--- config.mk ---
export PLATFORM = ihp-sg13g2
export DESIGN_NAME = snn_bus_initiator_flat
export DESIGN_NICKNAME = d
export VERILOG_FILES = /design/src/rtl/snn_bus_pkg.sv /design/src/rtl/snn_bus_initiator_if.sv /design/src/rtl/snn_addr_encode.sv /design/src/rtl/snn_bus_initiator.sv /design/src/flat_wrapper.sv
export SDC_FILE = /design/constraint.sdc
export NUM_CORES = 1
export LEC_CHECK = 0
export ABC_AREA = 1
export BUFFER_PORTS_ARGS = -buffer_cell sg13g2_buf_4
export CAP_MARGIN = 40
export CORE_MARGIN = 35
export CORE_UTILIZATION = 40
export CTS_BUF_LIST = sg13g2_buf_4 sg13g2_buf_8 sg13g2_buf_16
export DETAILED_ROUTE_END_ITERATION = 10
export GPL_TIMING_DRIVEN = 0
export HOLD_SLACK_MARGIN = 0.12
export PLACE_DENSITY_LB_ADDON = 0.25
export SYNTH_ARGS = -nofsm -noshare
export SYNTH_HDL_FRONTEND = slang
export SYNTH_SLANG_ARGS = --single-unit
--- constraint.sdc ---
create_clock -name clk_i -period 1.4 [get_ports clk_i]
set_input_delay 0.07 -clock clk_i [delete_from_list [all_inputs] [get_ports clk_i]]
set_output_delay 0.07 -clock clk_i [all_outputs]
set_load 0.03 [all_outputs]
--- src/rtl/snn_bus_pkg.sv ---
// Shared types and address-field positions for the two-core SNN bus initiator.
package snn_bus_pkg;

    localparam int unsigned ADDR_W     = 32;
    localparam int unsigned DATA_W     = 32;
    localparam int unsigned OFFSET_W   = 16;
    localparam int unsigned CORE_BIT   = 16;
    localparam int unsigned REGION_LSB = 17;
    localparam int unsigned REGION_MSB = 18;

    typedef enum logic [1:0] {
        SPIKE_IN    = 2'b00,
        PARAM_IN    = 2'b01,
        SPIKE_OUT   = 2'b10,
        ENABLE_CALC = 2'b11
    } region_e;

    typedef enum logic [1:0] {
        ST_IDLE   = 2'd0,
        ST_REQ    = 2'd1,
        ST_WAIT_R = 2'd2,
        ST_RSP    = 2'd3
    } state_e;

    // Latched command payload
    typedef struct packed {
        logic                core;
        logic                bcast;
        region_e             region;
        logic [OFFSET_W-1:0] offset;
        logic [DATA_W-1:0]   wdata;
    } cmd_t;

endpackage

--- src/rtl/snn_bus_initiator_if.sv ---
// Command/response and bus handshake bundle; master is the initiator's view.
interface snn_bus_initiator_if;
    import snn_bus_pkg::*;

    logic                cmd_valid_i;
    logic                cmd_ready_o;
    logic                cmd_core_i;
    logic                cmd_bcast_i;
    logic [1:0]          cmd_region_i;
    logic [OFFSET_W-1:0] cmd_offset_i;
    logic [DATA_W-1:0]   cmd_wdata_i;
    logic                rsp_valid_o;
    logic                rsp_err_o;
    logic [DATA_W-1:0]   rsp_data_o;
    logic                bus_req_o;
    logic                bus_we_o;
    logic [ADDR_W-1:0]   bus_addr_o;
    logic [DATA_W-1:0]   bus_wdata_o;
    logic                bus_gnt_i;
    logic                bus_rvalid_i;
    logic [DATA_W-1:0]   bus_rdata_i;

    modport master (
        input  cmd_valid_i, cmd_core_i, cmd_bcast_i, cmd_region_i, cmd_offset_i, cmd_wdata_i,
        input  bus_gnt_i, bus_rvalid_i, bus_rdata_i,
        output cmd_ready_o, rsp_valid_o, rsp_err_o, rsp_data_o,
        output bus_req_o, bus_we_o, bus_addr_o, bus_wdata_o
    );

    modport slave (
        output cmd_valid_i, cmd_core_i, cmd_bcast_i, cmd_region_i, cmd_offset_i, cmd_wdata_i,
        output bus_gnt_i, bus_rvalid_i, bus_rdata_i,
        input  cmd_ready_o, rsp_valid_o, rsp_err_o, rsp_data_o,
        input  bus_req_o, bus_we_o, bus_addr_o, bus_wdata_o
    );

endinterface

--- src/rtl/snn_addr_encode.sv ---
// Core/region/offset to 32-bit bus address; inverse of the decoder's bit mapping.
module snn_addr_encode
    import snn_bus_pkg::*;
(
    input  logic                core_i,
    input  region_e             region_i,
    input  logic [OFFSET_W-1:0] offset_i,
    output logic [ADDR_W-1:0]   addr_o
);

    always_comb begin
        addr_o                        = '0;
        addr_o[OFFSET_W-1:0]          = offset_i;
        addr_o[CORE_BIT]              = core_i;
        addr_o[REGION_MSB:REGION_LSB] = region_i;
    end

endmodule

--- src/rtl/snn_bus_initiator.sv ---
// Host-side initiator: turns commands into request/grant bus beats (with
// optional two-core broadcast) and returns exactly one response per command.
module snn_bus_initiator
    import snn_bus_pkg::*;
#(
    parameter int unsigned TIMEOUT = 255
) (
    input  logic                clk_i,
    input  logic                rst_ni,
    snn_bus_initiator_if.master bus_if
);

    localparam int unsigned         CNT_W    = (TIMEOUT < 2) ? 1 : $clog2(TIMEOUT);
    localparam logic [CNT_W-1:0]    CNT_LAST = CNT_W'(TIMEOUT - 1);

    state_e              state_q, state_d;
    cmd_t                cmd_q, cmd_d;
    logic [CNT_W-1:0]    cnt_q, cnt_d;
    logic                rsp_err_set;
    logic [DATA_W-1:0]   rsp_data_set;
    logic [ADDR_W-1:0]   enc_addr;

    logic                bus_req_q, bus_req_d;
    logic                bus_we_q, bus_we_d;
    logic [ADDR_W-1:0]   bus_addr_q, bus_addr_d;
    logic [DATA_W-1:0]   bus_wdata_q, bus_wdata_d;
    logic                rsp_valid_q, rsp_valid_d;
    logic                rsp_err_q, rsp_err_d;
    logic [DATA_W-1:0]   rsp_data_q, rsp_data_d;

    snn_addr_encode u_addr_encode (
        .core_i   (cmd_d.core),
        .region_i (cmd_d.region),
        .offset_i (cmd_d.offset),
        .addr_o   (enc_addr)
    );

    // State and registered outputs
    always_ff @(posedge clk_i) begin
        if (!rst_ni) begin
            state_q     <= ST_IDLE;
            cmd_q       <= '0;
            cnt_q       <= '0;
            bus_req_q   <= 1'b0;
            bus_we_q    <= 1'b0;
            bus_addr_q  <= '0;
            bus_wdata_q <= '0;
            rsp_valid_q <= 1'b0;
            rsp_err_q   <= 1'b0;
            rsp_data_q  <= '0;
        end else begin
            state_q     <= state_d;
            cmd_q       <= cmd_d;
            cnt_q       <= cnt_d;
            bus_req_q   <= bus_req_d;
            bus_we_q    <= bus_we_d;
            bus_addr_q  <= bus_addr_d;
            bus_wdata_q <= bus_wdata_d;
            rsp_valid_q <= rsp_valid_d;
            rsp_err_q   <= rsp_err_d;
            rsp_data_q  <= rsp_data_d;
        end
    end

    // Next state, command latch and wait counter
    always_comb begin
        state_d      = state_q;
        cmd_d        = cmd_q;
        cnt_d        = cnt_q;
        rsp_err_set  = 1'b0;
        rsp_data_set = '0;
        case (state_q)
            ST_IDLE: begin
                if (bus_if.cmd_valid_i) begin
                    cmd_d.core   = bus_if.cmd_core_i & ~bus_if.cmd_bcast_i;
                    cmd_d.bcast  = bus_if.cmd_bcast_i;
                    cmd_d.region = region_e'(bus_if.cmd_region_i);
                    cmd_d.offset = bus_if.cmd_offset_i;
                    cmd_d.wdata  = bus_if.cmd_wdata_i;
                    cnt_d        = '0;
                    // A broadcast read has no meaning; reject without bus traffic
                    if (bus_if.cmd_bcast_i && (region_e'(bus_if.cmd_region_i) == SPIKE_OUT)) begin
                        state_d     = ST_RSP;
                        rsp_err_set = 1'b1;
                    end else begin
                        state_d = ST_REQ;
                    end
                end
            end
            ST_REQ: begin
                if (bus_if.bus_gnt_i) begin
                    cnt_d = '0;
                    if (cmd_q.region == SPIKE_OUT) begin
                        state_d = ST_WAIT_R;
                    end else if (cmd_q.bcast && !cmd_q.core) begin
                        cmd_d.core = 1'b1;
                    end else begin
                        state_d = ST_RSP;
                    end
                end else if (cnt_q == CNT_LAST) begin
                    state_d     = ST_RSP;
                    rsp_err_set = 1'b1;
                end else begin
                    cnt_d = cnt_q + CNT_W'(1);
                end
            end
            ST_WAIT_R: begin
                if (bus_if.bus_rvalid_i) begin
                    state_d      = ST_RSP;
                    rsp_data_set = bus_if.bus_rdata_i;
                end else if (cnt_q == CNT_LAST) begin
                    state_d     = ST_RSP;
                    rsp_err_set = 1'b1;
                end else begin
                    cnt_d = cnt_q + CNT_W'(1);
                end
            end
            ST_RSP:  state_d = ST_IDLE;
            default: state_d = ST_IDLE;
        endcase
    end

    // Output next values; bus fields hold outside REQ
    always_comb begin
        bus_req_d   = (state_d == ST_REQ);
        bus_addr_d  = bus_addr_q;
        bus_we_d    = bus_we_q;
        bus_wdata_d = bus_wdata_q;
        if (state_d == ST_REQ) begin
            bus_addr_d  = enc_addr;
            bus_we_d    = (cmd_d.region != SPIKE_OUT);
            bus_wdata_d = cmd_d.wdata;
        end
        rsp_valid_d = (state_d == ST_RSP);
        rsp_err_d   = rsp_err_set;
        rsp_data_d  = rsp_data_set;
    end

    assign bus_if.cmd_ready_o = (state_q == ST_IDLE);
    assign bus_if.rsp_valid_o = rsp_valid_q;
    assign bus_if.rsp_err_o   = rsp_err_q;
    assign bus_if.rsp_data_o  = rsp_data_q;
    assign bus_if.bus_req_o   = bus_req_q;
    assign bus_if.bus_we_o    = bus_we_q;
    assign bus_if.bus_addr_o  = bus_addr_q;
    assign bus_if.bus_wdata_o = bus_wdata_q;

endmodule

--- src/flat_wrapper.sv ---
// flat-port wrapper written by rule: the top's interface ports become plain ports
module snn_bus_initiator_flat import snn_bus_pkg::*;
#(
    parameter int unsigned TIMEOUT = 255
)
  (clk_i, rst_ni, bus_if_cmd_valid_i, bus_if_cmd_core_i, bus_if_cmd_bcast_i, bus_if_cmd_region_i, bus_if_cmd_offset_i, bus_if_cmd_wdata_i, bus_if_bus_gnt_i, bus_if_bus_rvalid_i, bus_if_bus_rdata_i, bus_if_cmd_ready_o, bus_if_rsp_valid_o, bus_if_rsp_err_o, bus_if_rsp_data_o, bus_if_bus_req_o, bus_if_bus_we_o, bus_if_bus_addr_o, bus_if_bus_wdata_o);
  snn_bus_initiator_if bus_if_i ();
  input  logic clk_i;
  input  logic rst_ni;
  input wire logic [$bits(bus_if_i.cmd_valid_i)-1:0] bus_if_cmd_valid_i;
  input wire logic [$bits(bus_if_i.cmd_core_i)-1:0] bus_if_cmd_core_i;
  input wire logic [$bits(bus_if_i.cmd_bcast_i)-1:0] bus_if_cmd_bcast_i;
  input wire logic [$bits(bus_if_i.cmd_region_i)-1:0] bus_if_cmd_region_i;
  input wire logic [$bits(bus_if_i.cmd_offset_i)-1:0] bus_if_cmd_offset_i;
  input wire logic [$bits(bus_if_i.cmd_wdata_i)-1:0] bus_if_cmd_wdata_i;
  input wire logic [$bits(bus_if_i.bus_gnt_i)-1:0] bus_if_bus_gnt_i;
  input wire logic [$bits(bus_if_i.bus_rvalid_i)-1:0] bus_if_bus_rvalid_i;
  input wire logic [$bits(bus_if_i.bus_rdata_i)-1:0] bus_if_bus_rdata_i;
  output wire logic [$bits(bus_if_i.cmd_ready_o)-1:0] bus_if_cmd_ready_o;
  output wire logic [$bits(bus_if_i.rsp_valid_o)-1:0] bus_if_rsp_valid_o;
  output wire logic [$bits(bus_if_i.rsp_err_o)-1:0] bus_if_rsp_err_o;
  output wire logic [$bits(bus_if_i.rsp_data_o)-1:0] bus_if_rsp_data_o;
  output wire logic [$bits(bus_if_i.bus_req_o)-1:0] bus_if_bus_req_o;
  output wire logic [$bits(bus_if_i.bus_we_o)-1:0] bus_if_bus_we_o;
  output wire logic [$bits(bus_if_i.bus_addr_o)-1:0] bus_if_bus_addr_o;
  output wire logic [$bits(bus_if_i.bus_wdata_o)-1:0] bus_if_bus_wdata_o;
  assign bus_if_i.cmd_valid_i = bus_if_cmd_valid_i;
  assign bus_if_i.cmd_core_i = bus_if_cmd_core_i;
  assign bus_if_i.cmd_bcast_i = bus_if_cmd_bcast_i;
  assign bus_if_i.cmd_region_i = bus_if_cmd_region_i;
  assign bus_if_i.cmd_offset_i = bus_if_cmd_offset_i;
  assign bus_if_i.cmd_wdata_i = bus_if_cmd_wdata_i;
  assign bus_if_i.bus_gnt_i = bus_if_bus_gnt_i;
  assign bus_if_i.bus_rvalid_i = bus_if_bus_rvalid_i;
  assign bus_if_i.bus_rdata_i = bus_if_bus_rdata_i;
  assign bus_if_cmd_ready_o = bus_if_i.cmd_ready_o;
  assign bus_if_rsp_valid_o = bus_if_i.rsp_valid_o;
  assign bus_if_rsp_err_o = bus_if_i.rsp_err_o;
  assign bus_if_rsp_data_o = bus_if_i.rsp_data_o;
  assign bus_if_bus_req_o = bus_if_i.bus_req_o;
  assign bus_if_bus_we_o = bus_if_i.bus_we_o;
  assign bus_if_bus_addr_o = bus_if_i.bus_addr_o;
  assign bus_if_bus_wdata_o = bus_if_i.bus_wdata_o;
  snn_bus_initiator #(.TIMEOUT(TIMEOUT)) u_core (.clk_i(clk_i), .rst_ni(rst_ni), .bus_if(bus_if_i));
endmodule
--- ihp-sg13g2_excerpts/config.mk ---
# Excerpt of ihp-sg13g2/config.mk
# The design's config.mk overrides what is set with ?=.
export DONT_USE_CELLS += \
sg13g2_lgcp_1 \
sg13g2_sighold \
sg13g2_slgcp_1 \
sg13g2_dfrbp_2
export IO_PLACER_V ?= Metal2
export IO_PLACER_H ?= Metal3
export CORE_MARGIN ?= 17.5
export PLACE_DENSITY ?= 0.65
export MIN_ROUTING_LAYER    ?= Metal2
export MAX_ROUTING_LAYER    ?= Metal5
--- ihp-sg13g2_excerpts/tech.lef ---
# Excerpt of ihp-sg13g2/lef/sg13g2_tech.lef
LAYER Metal2
  TYPE ROUTING ;
  DIRECTION VERTICAL ;
  PITCH 0.48 ;
  WIDTH 0.20 ;
END Metal2
LAYER Metal3
  TYPE ROUTING ;
  DIRECTION HORIZONTAL ;
  PITCH 0.42 ;
  WIDTH 0.20 ;
END Metal3
LAYER Metal4
  TYPE ROUTING ;
  DIRECTION VERTICAL ;
  PITCH 0.48 ;
  WIDTH 0.20 ;
END Metal4
LAYER Metal5
  TYPE ROUTING ;
  DIRECTION HORIZONTAL ;
  PITCH 0.42 ;
  WIDTH 0.20 ;
END Metal5
# Excerpt of ihp-sg13g2/lef/sg13g2_stdcell.lef
SITE CoreSite
  CLASS CORE ;
  SIZE 0.48 BY 3.78 ;
END CoreSite
--- ihp-sg13g2_excerpts/setRC.tcl ---
# Excerpt of ihp-sg13g2/setRC.tcl
# kohm/um and pF/um, for estimates until the routed wires are extracted.
set_layer_rc -layer Metal2 -resistance 2.53519E-03 -capacitance 1.69121E-04
set_layer_rc -layer Metal3 -resistance 1.54329E-03 -capacitance 1.82832E-04
set_layer_rc -layer Metal4 -resistance 6.31424E-04 -capacitance 1.66454E-04
set_layer_rc -layer Metal5 -resistance 6.84051E-04 -capacitance 8.57431E-05
set_wire_rc -signal -resistance 2.07259E-03 -capacitance 1.73072E-04
set_wire_rc -clock -resistance 2.48603E-03 -capacitance 1.44812E-04
--- ihp-sg13g2_excerpts/cells.lib ---
/* An excerpt, not the whole library; the values are those that the flow read. Cells: for some kinds
   of gate, the type with the most total area after synthesis of the first run. Some cells of the
   worst setup path after synthesis of the first run are included. Delay tables are given for some
   arcs of that path, cut to the rows and columns near its slews and loads. The other tables are
   samples, cut to their first index points. Other cells, attributes and tables are omitted. */
/* ihp-sg13g2/lib/sg13g2_stdcell_typ_1p20V_25C.lib */
library (sg13g2_stdcell_typ_1p20V_25C) {
  delay_model : table_lookup;
  capacitive_load_unit (1,pf);
  leakage_power_unit : "1pW";
  time_unit : "1ns";
  voltage_unit : "1V";
  nom_temperature : 25;
  nom_voltage : 1.2;
  operating_conditions (sg13g2_stdcell_typ_1p20V_25C) {
    process : 1;
    temperature : 25;
    voltage : 1.2;
  }
  power_lut_template (POWER_7x7ds1) {
    variable_1 : input_transition_time;
    variable_2 : total_output_net_capacitance;
  }
  lu_table_template (TIMING_DELAY_7x7ds1) {
    variable_1 : input_net_transition;
    variable_2 : total_output_net_capacitance;
  }
  power_lut_template (passive_POWER_7x1ds1) {
    variable_1 : input_transition_time;
  }
  cell (sg13g2_buf_8) {
    area : 23.5872;
    pin (X) {
      direction : "output";
      function : "A";
      max_capacitance : 2.4;
      timing () {
        related_pin : "A";
        timing_sense : positive_unate;
        timing_type : combinational;
        cell_fall (TIMING_DELAY_7x7ds1) {
          index_1 ("0.0186, 0.0966");
          index_2 ("0.001, 0.1872");
          values ( \
            "0.0630408, 0.128584", \
            "0.100198, 0.166951" \
          );
        }
      }
    }
    pin (A) {
      direction : "input";
      capacitance : 0.00856578;
    }
  }
  cell (sg13g2_dfrbpq_1) {
    area : 48.9888;
    cell_leakage_power : 510.516;
    pin (Q) {
      direction : "output";
      function : "IQ";
      max_capacitance : 0.3;
      timing () {
        related_pin : "CLK";
        timing_sense : non_unate;
        timing_type : rising_edge;
        cell_fall (TIMING_DELAY_7x7ds1) {
          index_1 ("0.0186, 0.0966, 0.174");
          index_2 ("0.001, 0.0234, 0.039");
          values ( \
            "0.154285, 0.209118, 0.243731", \
            "0.191894, 0.246853, 0.281603", \
            "0.217177, 0.272107, 0.306819" \
          );
        }
      }
    }
    pin (CLK) {
      direction : "input";
      capacitance : 0.00276968;
      internal_power () {
        rise_power (passive_POWER_7x1ds1) {
          index_1 ("0.0186, 0.0966, 0.174");
          values ( \
            "0.0110468, 0.0106605, 0.0106869" \
          );
        }
      }
    }
    pin (D) {
      direction : "input";
      capacitance : 0.00141962;
    }
    pin (RESET_B) {
      direction : "input";
      capacitance : 0.00508666;
    }
    ff (IQ,IQN) {
      clear : "RESET_B'";
      clocked_on : "CLK";
      next_state : "D";
    }
  }
  cell (sg13g2_nand2_2) {
    area : 10.8864;
    cell_leakage_power : 160.595;
    pin (Y) {
      direction : "output";
      function : "!(A*B)";
      max_capacitance : 0.6;
      internal_power () {
        related_pin : "B";
        rise_power (POWER_7x7ds1) {
          index_1 ("0.0186, 0.0966");
          index_2 ("0.001, 0.0468");
          values ( \
            "0.0038376, 0.00416932", \
            "0.00355756, 0.00389618" \
          );
        }
      }
    }
    pin (A) {
      direction : "input";
      capacitance : 0.00559162;
    }
    pin (B) {
      direction : "input";
      capacitance : 0.00571313;
    }
  }
  cell (sg13g2_nand3_1) {
    area : 9.072;
    pin (Y) {
      direction : "output";
      function : "!(A*B*C)";
      max_capacitance : 0.3;
      timing () {
        related_pin : "A";
        timing_sense : negative_unate;
        timing_type : combinational;
        cell_fall (TIMING_DELAY_7x7ds1) {
          index_1 ("0.0186, 0.0966");
          index_2 ("0.001, 0.0234");
          values ( \
            "0.0439296, 0.180243", \
            "0.0694206, 0.217081" \
          );
        }
      }
    }
    pin (A) {
      direction : "input";
      capacitance : 0.00287977;
    }
    pin (B) {
      direction : "input";
      capacitance : 0.00300949;
    }
    pin (C) {
      direction : "input";
      capacitance : 0.00297917;
    }
  }
  cell (sg13g2_nor2_2) {
    area : 10.8864;
    pin (Y) {
      direction : "output";
      function : "!(A+B)";
      max_capacitance : 0.3;
      timing () {
        related_pin : "A";
        timing_sense : negative_unate;
        timing_type : combinational;
        cell_rise (TIMING_DELAY_7x7ds1) {
          index_1 ("0.0186, 0.0966, 0.174");
          index_2 ("0.0234, 0.039");
          values ( \
            "0.106203, 0.15156", \
            "0.136898, 0.183051", \
            "0.16073, 0.209575" \
          );
        }
      }
    }
    pin (A) {
      direction : "input";
      capacitance : 0.00580332;
    }
    pin (B) {
      direction : "input";
      capacitance : 0.00560432;
    }
  }
  cell (sg13g2_nor2b_2) {
    area : 12.7008;
    cell_leakage_power : 219.031;
    pin (Y) {
      direction : "output";
      function : "!(A+!B_N)";
      max_capacitance : 0.6;
    }
    pin (A) {
      direction : "input";
      capacitance : 0.00567165;
    }
    pin (B_N) {
      direction : "input";
      capacitance : 0.00268047;
    }
  }
  cell (sg13g2_o21ai_1) {
    area : 9.072;
    cell_leakage_power : 126.64;
    pin (Y) {
      direction : "output";
      function : "!((A1+A2)*B1)";
      max_capacitance : 0.3;
    }
    pin (A1) {
      direction : "input";
      capacitance : 0.00337155;
    }
    pin (A2) {
      direction : "input";
      capacitance : 0.0033406;
    }
    pin (B1) {
      direction : "input";
      capacitance : 0.00320963;
    }
  }
}
---- Word level (Yosys, flattened, before mapping) ----
Index checks and enable logic that the tools add are counted.
operators by class
  reduce and logical (&&, ||, !) cells .... 8
  bitwise logic cells ..................... 2
  muxes and demuxes ....................... 25
  $add $sub $neg .......................... 1
  equal/unequal tests ..................... 11
operators with widths
  operator                                                                number
  52-bit 2-to-1 mux                                                       1
  50-bit 2-to-1 mux                                                       1
  8-bit 2-to-1 mux                                                        4
  8-bit one-hot mux with 3 select lines                                   1
  2-bit 2-to-1 mux                                                        7
  2-bit equality test (second input constant)                             5
  8-bit by 1-bit adder with 8-bit output (second input constant)          1
  8-bit equality test (second input constant)                             1
  1-bit 2-to-1 mux                                                        8
  2-bit one-hot mux with 4 select lines                                   1
  2-bit != test (second input constant)                                   3
  3-bit AND reduction                                                     2
  2-bit by 1-bit equality test with 1-bit output (second input constant)  2
  1-bit one-hot mux with 3 select lines                                   1
  3-bit nonzero test                                                      1
  1-bit logical AND                                                       2
  2-bit logical NOT                                                       1
  1-bit one-hot mux with 2 select lines                                   1
  2-bit AND reduction                                                     1
  1-bit bitwise AND                                                       1
  1-bit logical NOT                                                       1
  1-bit inverter                                                          1
word-level totals
  output and inout port bits .............. 101
  bits of input ports ..................... 89
  register bits ........................... 149
  word-level logic and storage cells ...... 61

---- Logic depth before layout (Yosys ltp) ----
Gate-level depths: netlist of the first run.
  word-level depth ........................ 7
  mapped depth ............................ 12
  gate-level depth less buffers ........... 10

---- Hierarchy ----
A second synthesis of the first run with hierarchy kept.
unflattened totals
  cells, all modules ...................... 855
  area total of the unflattened synthesis .. 13702.3 um^2
modules (own cells, without submodules)
  module             instances  area each (um^2)  cells each
  snn_bus_initiator  1          13462.8           822
  snn_addr_encode    1          239.5             33

---- Worst setup path after synthesis of the first run ----
Ideal clock, no wire load.
  path type ............................... register to register
  from .................................... register u_core.state_q[0]
  to ...................................... register u_core.bus_addr_q[10] (netlist: u_core.bus_if.bus_addr_o[10])
  path slack .............................. 0.269 ns
  data arrival time ....................... 1.012 ns
  cell stages (with the launch flop) ...... 12
  clock period less this slack ............ 1.131 ns
  required time ........................... 1.281 ns
  cells stage by stage .................... dfrbpq_1 -> nor2_2 -> nand2_2 -> nand2_1 -> nor2_1 -> nand2_2 -> nand3_1 -> buf_8 -> buf_16 -> nand2_2 -> nand2_2 -> nor2b_2
on the way
  elaborated cells on any way between the ends .. 13
  classes of those cells .................. 4 x eq/ne; 8 x mux; 1 x reduce/logical
RTL lines
  element                                         line                      source
  start: declaration                              snn_bus_initiator.sv:16   state_e state_q, state_d;
  start signal: assignment                        snn_bus_initiator.sv:52   state_q <= state_d;
  2-bit logical NOT (*)                           --
  named net bus_if_cmd_ready_o                    flat_wrapper.sv:19        output wire logic [$bits(bus_if_i.cmd_ready_o)-1:0] bus_if_cmd_ready_o;
  2-bit one-hot mux with 4 select lines           snn_bus_initiator.sv:72   case (state_q)
  2-bit by 1-bit equality test with 1-bit output  snn_bus_initiator.sv:129  if (state_d == ST_REQ) begin
  end signal: assignment                          snn_bus_initiator.sv:57   bus_addr_q <= bus_addr_d;
  end: declaration                                snn_bus_initiator.sv:25   logic [ADDR_W-1:0] bus_addr_q, bus_addr_d;
Mark *: on every way through the listed nets, which the timed path passes. The rest lies on a longest branch.
A chain may end at the register's enable or synchronous reset.

---- Worst setup path after layout of the first run ----
  from .................................... register u_core.state_q[0]
  to ...................................... register u_core.bus_wdata_q[13] (netlist: u_core.bus_if.bus_wdata_o[13])
on the way
  longest elaborated chain between the ends .. 5
  elaborated cells on any way between the ends .. 13
  classes of those cells .................. 4 x eq/ne; 8 x mux; 1 x reduce/logical
ends and longest elaborated chain
  element                                         line                      source
  2-bit 2-to-1 mux                                snn_bus_initiator.sv:95   end else if (cmd_q.bcast && !cmd_q.core) begin
  2-bit 2-to-1 mux                                snn_bus_initiator.sv:93   if (cmd_q.region == SPIKE_OUT) begin
  2-bit 2-to-1 mux                                snn_bus_initiator.sv:91   if (bus_if.bus_gnt_i) begin
  2-bit one-hot mux with 4 select lines           snn_bus_initiator.sv:72
  2-bit by 1-bit equality test with 1-bit output  snn_bus_initiator.sv:129
  end signal: assignment                          snn_bus_initiator.sv:58   bus_wdata_q <= bus_wdata_d;
  end: declaration                                snn_bus_initiator.sv:26   logic [DATA_W-1:0] bus_wdata_q, bus_wdata_d;
Parallel ways exist; a longest one is shown, timed or not.

---- Cells and area after synthesis of the first run, for the excerpt's cell types ----
cells by type
  cell type         number  area (um^2)
  dfrbpq_1          149     7299.3
  nand2_2           103     1121.3
  nor2b_2           50      635.0
  o21ai_1           53      480.8
  buf_8             7       165.1
  nand3_1           4       36.3
  nor2_2            2       21.8
  other types (18)  369     2984.7
  all cells         737     12744.3

---- Slew, load and delay along the worst setup path after synthesis of the first run ----
Ideal clock, no wire load.
start of the path
  path type ............................... register to register
  launch clock arrival .................... 0.0000 ns
arc by arc
  cell type  arc     edge in and out  slew at the input (ns)  fanout  output load (pF)  cell delay (ns)  arrival at the output (ns)
  dfrbpq_1   CLK->Q  rise->fall       0.0000                  4       0.0174            0.1854           0.1854
  nor2_2     A->Y    fall->rise       0.0614                  2       0.0357            0.1591           0.3445
  nand2_2    A->Y    rise->fall       0.1643                  5       0.0162            0.1063           0.4508
  nand2_1    A->Y    fall->rise       0.0826                  1       0.0030            0.0473           0.4980
  nor2_1     A->Y    rise->fall       0.0360                  1       0.0055            0.0422           0.5403
  nand2_2    A->Y    fall->rise       0.0322                  4       0.0112            0.0393           0.5796
  nand3_1    A->Y    rise->fall       0.0471                  1       0.0084            0.0998           0.6794
  buf_8      A->X    fall->fall       0.0966                  7       0.0895            0.1319           0.8113
  buf_16     A->X    fall->fall       0.0504                  10      0.0550            0.0879           0.8992
  nand2_2    A->Y    fall->rise       0.0272                  1       0.0057            0.0295           0.9287
  nand2_2    A->Y    rise->fall       0.0300                  1       0.0055            0.0410           0.9698
  nor2b_2    A->Y    fall->rise       0.0556                  1       0.0014            0.0418           1.0115
end of the path
  data arrival time ....................... 1.0115 ns
  required time ........................... 1.2806 ns
  path slack .............................. 0.2690 ns

==> results.yml, run 1 <==
cts:
  cts.sinks: 149
  clk_path_buf_depth: 3
  cts_tree: "done"
  htree_levels: 5
  clk_pin_slew_ps: 30
  cts-root-buf: "buf_8"
  cts-buffers-inserted: 49
  clock_latency_ps: 370
die:
  core_area_um2: 31000
  dieHeight_um: 248
  tapCellCount: 0
  num_io_pins: 190
  rows: 46
  start_util_pct: 41.2
  die_width_um: 248
  die_area_um2: 61700
pwr:
  ir_drop_v: 0.0175
  p_comb_share_pct: 20.6
  p_int_mw: 11.3
  seq_power_share_pct: 45.3
  power.density_nw_per_um2: 725
  netSwitchingFraction_pct: 21.5
  p_leak_nw: 878
  power_switching_mw: 3.11
  clkPwrFrac_pct: 34.1
sta:
  timing.hold.ws_ps: 231
  drv_fanout: 1
  report.final.setup_viol: 0
  clock.fmax_ghz: 0.757
  finalMaxSlewViolations: 0
  setup_tns_ps: 0
  fin_crit_sh_pct: 94.4
  skew_ps: 6.84
  worst_pin_slew_ps: 281
  rsz0062_at_grt: "no"
  finalHoldViolations: 0
  period_needed_ps: 1320
  relSlewSlack_pct: 88.8
flow_run:
  maxCapViolCount: 0
global_routing:
  antenna_found_initial: 0
  grt_pass1_wl_mm: 45.2
  grt_start_max_net_pins: 17
  grt_use_total_pct: 6.62
  grt_pass1_vias: 6189
  grt_overflow: 0
setup_path:
  rrSetupSlack_ps: 80
  crit_arrival_ps: 1570
  r2r_end: "u_core.bus_if.bus_wdata_o[13]$_SDFFE_PN0P_"
  endpoint_kind: "register"
  required_ps: 1640
  critPathCapture: "u_core.bus_if.bus_wdata_o[13]$_SDFFE_PN0P_"
  r2r_cells: 11
  crit_path_start_kind: "register"
  worstSetupPathType: "reg -> reg"
  setup.worst_path.start: "u_core.state_q[0]$_SDFF_PN0_"
  crit_fanout: 8
  timing.rr.start: "u_core.state_q[0]$_SDFF_PN0_"
logic_synthesis:
  synthCells: 737
  ys_seq_area_share_pct: 57.3
  synth_top_area_share_pct: 57.3
  synth_seq_cells: 149
  avgSynthCellArea_um2: 17.3
  synth_area_leader_cell: "dfrbpq_1"
  syn_area_um2: 12700
  yosys_warnings: 1
  synthTopCellsByArea: "dfrbpq_1 57%, nand2_2 8.8%, nor2b_2 5.0%"
  synth.distinct_cells: 25
detailed_routing:
  wl_metal3_mm: 12.9
  final_antenna_net_count: 0
  first_iter_violations: 216
  drcViolationCount: 0
  wl_metal2_mm: 17.5
  vias_per_cell: 4.51
  metal4_length_um: 603
  routedWlPerCell_um: 24.4
  drt_pass1_iterations: 4
  drt-total-wl_mm: 31.0
  num_vias: 5729
layout:
  area_growth_pct: 56.5
  final_cells: 1269
  fin_nets: 1349
  diodes: 0
  design_area_um2: 19900
  drive_gt1_share_pct: 33.9
  layout_common_cells: "185 x buf_4, 149 x tiehi, 147 x dfrbpq_1, 103 x nand2_2, 92 x dlygate4sd3_1"
  fin_util_pct: 64.4
  nFillCells: 1514
  layout.cells.most_common: "buf_4"
place:
  post-dp-hpwl_mm: 23.9
  placed_cells: 1109
  gp_congestion: 0.528
  placed_area_um2: 16700
  io_buffers: 176
status:
  violations: "max-fanout violations"
  status: "finished, violations left"
hold_path:
  hp-class: "in -> reg"
## worst min path at each step
stage / from / to / slack (ps) / cells past startpoint
4_1_cts: bus_if_cmd_valid_i / u_core.cmd_q[31]$_SDFF_PN0_ / 120 / 6
2_1_floorplan: bus_if_bus_rdata_i[0] / u_core.bus_if.rsp_data_o[0]$_SDFF_PN0_ / 160 / 1
3_3_place_gp: bus_if_bus_rdata_i[11] / u_core.bus_if.rsp_data_o[11]$_SDFF_PN0_ / 220 / 2
3_5_place_dp: bus_if_bus_rdata_i[14] / u_core.bus_if.rsp_data_o[14]$_SDFF_PN0_ / 220 / 2
6_report: bus_if_bus_rdata_i[17] / u_core.bus_if.rsp_data_o[17]$_SDFF_PN0_ / 230 / 3
5_1_grt: bus_if_bus_rdata_i[17] / u_core.bus_if.rsp_data_o[17]$_SDFF_PN0_ / 200 / 3
## stage by stage
stage	power (mW)	worst slack [ps]
floorplan	8.42	269
global placement	9.25	187
detailed placement	9.36	-129
CTS	14.5	16.4
global route	15.0	2.32
finish	14.4	78.2
## power by group through the flow
| stage | clock, mW | sequential, mW | combinational (mW) |
|---|---|---|---|
| floorplan | 0 | 6.85 | 1.56 |
| global placement | 0 | 6.58 | 2.67 |
| detailed placement | 0 | 6.59 | 2.77 |
| CTS | 4.99 | 6.55 | 2.96 |
| global route | 5.23 | 6.58 | 3.24 |
| finish | 4.92 | 6.55 | 2.97 |
## timing repair
action | in CTS | in global routing
endpoints found under the setup margin | 54 | 57
hold buffers | 91 | 1
gates resized for setup | 15 | 17
pin swaps | 0 | 8
hold endpoints to repair | 144 | 1
setup buffers | 0 | 8
## final cells by class
cell class / instances / area, µm² / area share (%)
Buffer: 51 / 695 / 3.48
Clock buffer: 49 / 1500 / 7.54
Clock inverter: 11 / 59.9 / 0.300
Inverter: 71 / 388 / 1.95
Multi-Input combinational cell: 464 / 4350 / 21.8
Sequential cell: 149 / 7300 / 36.6
Tie cell: 162 / 1180 / 5.90
Timing Repair Buffer: 312 / 4460 / 22.4
## cells by family (layout without fill, tap and decap cells)
family	Yosys count	in the layout	share of synthesized area (%)
AO/OA/AOI/OAI	67	67	4.83
buffers and inverters	122	494	8.50
flip-flops	149	149	57.3
other	2	162	0.114
AND/OR/NAND/NOR	397	397	29.3
## state kept, by name (all words and copies together), names as in the netlist
| register | cells |
|---|---|
| u_core.bus_if.bus_addr_o | 19 |
| u_core.bus_if.bus_req_o | 1 |
| u_core.bus_if.rsp_err_o | 1 |
| u_core.cmd_q | 52 |
| u_core.bus_if.bus_wdata_o | 32 |
| u_core.bus_if.rsp_valid_o | 1 |
| u_core.cnt_q | 8 |
| u_core.bus_if.bus_we_o | 1 |
| u_core.bus_if.rsp_data_o | 32 |
| u_core.state_q | 2 |
## critical path, stage by stage, from the launching register on
cell	delay, ps
dfrbpq_2	200
nor2_2	80
nand2_2	120
nor3_2	160
nor2_2	70
nand2_1	70
nor2b_2	40
buf_8	90
buf_8	80
buf_2	120
nand2_1	60
nor2b_2	110
## metal layers
layer   track usage, %  part of all wire (%)  vias up
Metal2            16.9                    56     2427
Metal1               -                     -     3228
Metal3            10.1                    42       74
Metal5               0                     0        -
Metal4           0.152                   1.9        0
## synth_stat cells
| master | number |
|---|---|
| dfrbpq_1 | 149 |
| nand2_2 | 103 |
| nand2_1 | 71 |
| nor2_1 | 71 |
| inv_1 | 70 |
| o21ai_1 | 53 |
| nand2b_1 | 50 |
| nor2b_2 | 50 |
| nor2b_1 | 34 |
| buf_1 | 28 |
| a21oi_1 | 12 |
| buf_2 | 11 |
| buf_8 | 7 |
| nor3_1 | 7 |
| buf_16 | 5 |
| nand3_1 | 4 |
| and2_1 | 2 |
| nor2_2 | 2 |
| nor3_2 | 2 |
| a21oi_2 | 1 |
| a22oi_1 | 1 |
| inv_2 | 1 |
| nand4_1 | 1 |
| tiehi | 1 |
| tielo | 1 |
Power figures use the tool's default switching activity.
==> run 2, diff against run 1 <==
- SLEW_MARGIN: unset -> 20
- SYNTH_HIERARCHICAL: unset -> 1
==> results.yml, run 2 <==
layout:
  fin_nets: 1501
  drive_gt1_share_pct: 24.7
  diodes: 0
  area_growth_pct: 56.6
  layout_common_cells: "203 x buf_4, 174 x nand2_1, 162 x tiehi, 158 x dfrbpq_1, 96 x nor2_1"
  final_cells: 1412
  largest_reg_flops: 52
  regMostFlops: "u_core/cmd_q"
  layout.cells.most_common: "buf_4"
pwr:
  p_comb_share_pct: 23.4
  netSwitchingFraction_pct: 22.5
  seq_power_share_pct: 45.7
  power.density_nw_per_um2: 747
  p_total_mw: 16.0
  p_leak_nw: 948
  p_int_mw: 12.4
  ir_drop_v: 0.0188
  clkPwrFrac_pct: 30.9
  power_switching_mw: 3.60
logic_synthesis:
  synth_comb_area_leader: "simple AND/OR/NAND/NOR gates"
  yosys_most_used_dff: "dfrbpq_1"
  synth_compound_area_share_pct: 4.16
  avgSynthCellArea_um2: 16.0
  synthTopCellsByArea: "dfrbpq_1 58%, nand2_1 9.4%, nor2_1 5.2%"
  syn_area_um2: 13700
  synth_common_cells: "177 x nand2_1, 162 x dfrbpq_1, 99 x nor2_1, 94 x inv_1, 66 x nor2b_1"
  synth_area_leader_cell: "dfrbpq_1"
  synth_mux_area_share_pct: 0
  synthCells: 855
  synth_seq_cells: 162
  synth_top_area_share_pct: 57.9
  synth.distinct_cells: 28
  ys_seq_area_share_pct: 57.9
  synthSimpleGateAreaFrac_pct: 27.3
  synth-xor-area-share_pct: 0
  yosysMostFrequentCell: "nand2_1"
  yosys_warnings: 5
sta:
  finalMaxSlewViolations: 0
  worst_pin_slew_ps: 249
  period_needed_ps: 1370
  fin_crit_sh_pct: 97.6
  rsz0062_at_grt: "yes"
  drv_fanout: 1
  setup_tns_ps: 0
  fin_ws_ps: 33.3
  relSlewSlack_pct: 90.1
  finalHoldViolations: 0
  skew_ps: 6.00
  report.final.setup_viol: 0
  clock.fmax_ghz: 0.732
flow_run:
  maxCapViolCount: 0
cts:
  clk_path_buf_depth: 3
  clock_latency_ps: 370
  cts_tree: "done"
  htree_levels: 5
  cts.sinks: 162
  cts-root-buf: "buf_8"
  clk_pin_slew_ps: 30
  cts-buffers-inserted: 49
place:
  post-dp-hpwl_mm: 26.6
  dp_worst_setup_slack_ps: -513
  io_buffers: 188
  gp_congestion: 0.562
  placed_cells: 1255
hold_path:
  hp-class: "in -> reg"
detailed_routing:
  drt-total-wl_mm: 35.3
  final_antenna_net_count: 0
  drt_pass1_iterations: 6
  vias_per_cell: 4.58
  drcViolationCount: 0
  first_iter_violations: 259
  num_vias: 6468
  routedWlPerCell_um: 25.0
setup_path:
  required_ps: 1650
  crit_fanout: 8
  crit_path_start_kind: "register"
  endpoint_kind: "register"
  worstSetupPathType: "reg -> reg"
  crit_arrival_ps: 1620
die:
  tapCellCount: 0
  dieHeight_um: 255
  die_area_um2: 65100
  num_io_pins: 190
  start_util_pct: 40.9
  rows: 48
  die_width_um: 255
  core_area_um2: 33500
global_routing:
  grt_pass1_vias: 6844
  grt_use_total_pct: 7.13
  grt_start_max_net_pins: 17
  antenna_found_initial: 0
  grt_overflow: 0
  grt_pass1_wl_mm: 51.8
status:
  status: "finished, violations left"
  violations: "max-fanout violations"
-- run 2: worst paths after layout --
kind	startpoint	to	slack [ps]	cells past startpoint
max	u_core/state_q[0]$_SDFF_PN0_	u_core/bus_if.bus_addr_o[4]$_SDFFE_PN0P_	30	14
min	bus_if_bus_rdata_i[19]	u_core/bus_if.rsp_data_o[19]$_SDFF_PN0_	230	3
max reg2reg	u_core/state_q[0]$_SDFF_PN0_	u_core/bus_if.bus_addr_o[4]$_SDFFE_PN0P_	30	14
min reg2reg	u_core/cnt_q[3]$_SDFFE_PN0P_	u_core/cnt_q[3]$_SDFFE_PN0P_	310	2
-- run 2: layout make-up --
type                    instances  area, µm²
multi-input cells             518       4330
fillers                      1649      12100
repair buffers                333       4930
plain buffers                  77        931
flip-flops and latches        162       7940
tie cells                     175       1270
clock buffers                  49       1500
inverters                      96        535
clock inverters                 2       10.9
-- run 2: power by group through the flow --
| stage | Clock (mW) | Sequential (mW) | Combinational [mW] |
|---|---|---|---|
| detailed placement | 0 | 7.36 | 3.34 |
| global placement | 0 | 7.34 | 3.20 |
| floorplan | 0 | 7.74 | 1.68 |
| finish | 4.95 | 7.32 | 3.75 |
| global route | 5.21 | 7.36 | 4.13 |
| CTS | 5.00 | 7.32 | 3.61 |
-- run 2: kinds of logic after synthesis --
group	Yosys count
AOI/OAI and AO/OA	62
buffers and inverters	173
DFF	162
other	2
and+or+nand+nor	456
-- run 2: worst max-delay path: stages (launching register included) --
cell and delay (ps):
dfrbpq_2 210, inv_2 40, nor2_2 120, nand2_2 100, nand2_2 40, nor2_2 40, nand2_2 50, nand3_1 110
buf_8 140, buf_16 80, buf_16 80, buf_16 80, buf_16 80, nor2_2 50, nor2_1 40
-- run 2: metrics by stage --
step,utilization [%],cell area (µm²),hold slack (ps)
after CTS,63.0,21100,201
final,64.0,21500,230
after global placement,52.7,17700,224
after detailed placement,53.6,18000,226
after floorplan,-,15000,160
after global routing,64.0,21500,193
-- run 2: repair_timing --
action,in CTS,in global routing
setup buffers,3,11
hold endpoints to repair,138,0
gates resized for setup,29,44
pin swaps,4,11
endpoints found under the setup margin,91,75
hold buffers,92,0
-- run 2: per-layer routing --
metal	share of wire [%]	track usage (%)	wire (µm)
Metal2	55	17.6	19400
Metal3	44	11.5	15600
Metal4	0.93	0	328
Metal5	0	0	0
==> run 3, diff against run 2 <==
--- a/config.mk
+++ b/config.mk
@@ -17,2 +17,3 @@
 export PLACE_DENSITY_LB_ADDON = 0.25
+export SETUP_SLACK_MARGIN = 0.1
 export SLEW_MARGIN = 20
--- a/constraint.sdc
+++ b/constraint.sdc
@@ -3,2 +3,2 @@
 set_output_delay 0.07 -clock clk_i [all_outputs]
-set_load 0.03 [all_outputs]
+set_load 0.01 [all_outputs]
==> results.yml, run 3 (synthesis gave the netlist of run 2 again) <==
cts:
  clk_path_buf_depth: 3
  cts_tree: "done"
  cts-root-buf: "buf_8"
  cts-buffers-inserted: 49
  clk_pin_slew_ps: 30
  cts.sinks: 162
  clock_latency_ps: 370
  htree_levels: 5
pwr:
  p_leak_nw: 895
  power.density_nw_per_um2: 728
  ir_drop_v: 0.0162
flow_run:
  maxCapViolCount: 0
sta:
  fin_ws_ps: -60.0
  drv_fanout: 1
  skew_ps: 5.47
  finalMaxSlewViolations: 0
  clock.fmax_ghz: 0.685
  rsz0062_at_grt: "yes"
  report.final.setup_viol: 56
  period_needed_ps: 1460
  finalHoldViolations: 0
  relSlewSlack_pct: 90.3
  fin_crit_sh_pct: 104
  worst_pin_slew_ps: 243
  setup_tns_ps: -1460
detailed_routing:
  drcViolationCount: 0
  routedWlPerCell_um: 25.5
  vias_per_cell: 4.57
  drt-total-wl_mm: 37.2
  num_vias: 6672
  wl_metal2_mm: 20.8
  first_iter_violations: 250
  final_antenna_net_count: 0
  metal4_length_um: 453
  wl_metal3_mm: 15.9
  drt_pass1_iterations: 4
setup_path:
  crit_arrival_ps: 1710
  crit_path_start_kind: "register"
  timing.rr.start: "u_core/cnt_q[3]$_SDFFE_PN0P_"
  r2r_cells: 12
  cp_num_buf_inv: 5
  worst-path-stages: 12
  setup.worst_path.start: "u_core/cnt_q[3]$_SDFFE_PN0P_"
  required_ps: 1650
  cp_top_family: "simple AND/OR/NAND/NOR gates"
  worstSetupPathType: "reg -> reg"
  slowest_stage: "dfrbpq_1"
  critPathMaxStageDelay_ps: 190
  critical_path.cell_chain: "nand2_1, nor2_2, nand3_1, nand2_2, nand3_1, buf_8, buf_16, buf_16, buf_16, buf_16, nor2_2, nor2_2"
  crit_fanout: 8
  endpoint_kind: "register"
  crit_top_cell: "buf_16"
layout:
  final_cells: 1460
  regMostFlops: "u_core/cmd_q"
  layout.cells.most_common: "buf_4"
  layout_common_cells: "196 x buf_4, 162 x tiehi, 156 x dfrbpq_1, 132 x nand2_1, 103 x buf_1"
  diodes: 0
  largest_reg_flops: 52
  fin_nets: 1549
  design_area_um2: 22800
  area_growth_pct: 66.4
  drive_gt1_share_pct: 30.3
die:
  die_area_um2: 65100
  rows: 48
  die_width_um: 255
  num_io_pins: 190
  dieHeight_um: 255
  tapCellCount: 0
  start_util_pct: 40.9
  core_area_um2: 33500
hold_path:
  hp-class: "in -> reg"
  hp-start: "rst_ni"
  min_path_cells: 4
global_routing:
  antenna_found_initial: 0
  grt_start_max_net_pins: 17
  grt_use_total_pct: 7.17
  grt_pass1_wl_mm: 52.1
  grt_pass1_vias: 6899
  grt_overflow: 0
place:
  dp_worst_setup_slack_ps: -513
  placed_area_um2: 18000
  placed_cells: 1255
  post-dp-hpwl_mm: 26.6
  io_buffers: 188
  gp_congestion: 0.562
status:
  status: "finished, violations left"
  violations: "max-fanout violations, negative setup slack"
==> run 3: cell types whose count changed in the layout (fill, tap and decap cells not counted), sizes merged <==
cell	delta
buf	+49
dlygate4sd3	-1
==> run 3: worst min-delay path, stage by stage <==
cell and delay (ps):
buf_1 150, o21ai_1 70, buf_2 120, nor3_1 50
==> run 3: power by group <==
group	internal [mW]	total, mW	switching (mW)
clock network	3.39	4.97	1.58
registers	7.13	7.32	0.189
logic	2.54	4.31	1.78
==> run 3: metrics by stage <==
stage	hold WS [ps]	total power [mW]	util, %
3_3_place_gp	224	10.2	52.7
4_1_cts	137	15.7	63.7
6_report	138	16.6	68.0
2_1_floorplan	160	9.09	-
3_5_place_dp	226	10.4	53.6
5_1_grt	154	17.3	68.0
==> run 3: final cells by class <==
cell class | count | area, µm²
fill | 1563 | 10700
sequential | 162 | 7950
timing repair buffer | 381 | 5830
multi-input combinational | 518 | 4580
clock buffer | 49 | 1500
tie | 175 | 1270
buffer | 77 | 1130
inverter | 96 | 535
clock inverter | 2 | 10.9
==> run 3: per-layer routing <==
| layer | part of all wire [%] | global-route usage, % | up-vias |
|---|---|---|---|
| Metal3 | 43 | 11.5 | 71 |
| Metal4 | 1.2 | 0 | 0 |
| Metal2 | 56 | 17.7 | 2905 |
| Metal5 | 0 | 0 | - |
| Metal1 | - | - | 3696 |
==> run 3: worst paths after layout <==
path | endpoint | slack [ps]
hold reg to reg | u_core/cmd_q[50]$_SDFFE_PN0P_ | 300
hold / removal | u_core/cnt_q[3]$_SDFFE_PN0P_ | 140
setup / recovery | u_core/bus_if.bus_addr_o[4]$_SDFFE_PN0P_ | -60
setup reg to reg | u_core/bus_if.bus_addr_o[4]$_SDFFE_PN0P_ | -60
==> run 3: what timing repair did <==
action                                 CTS  global route
gates resized for setup                 56           155
hold buffers                            92             0
pin swaps                                9            43
setup buffers                           17            46
setup endpoints to repair               94            99
endpoints found under the hold margin  137             0
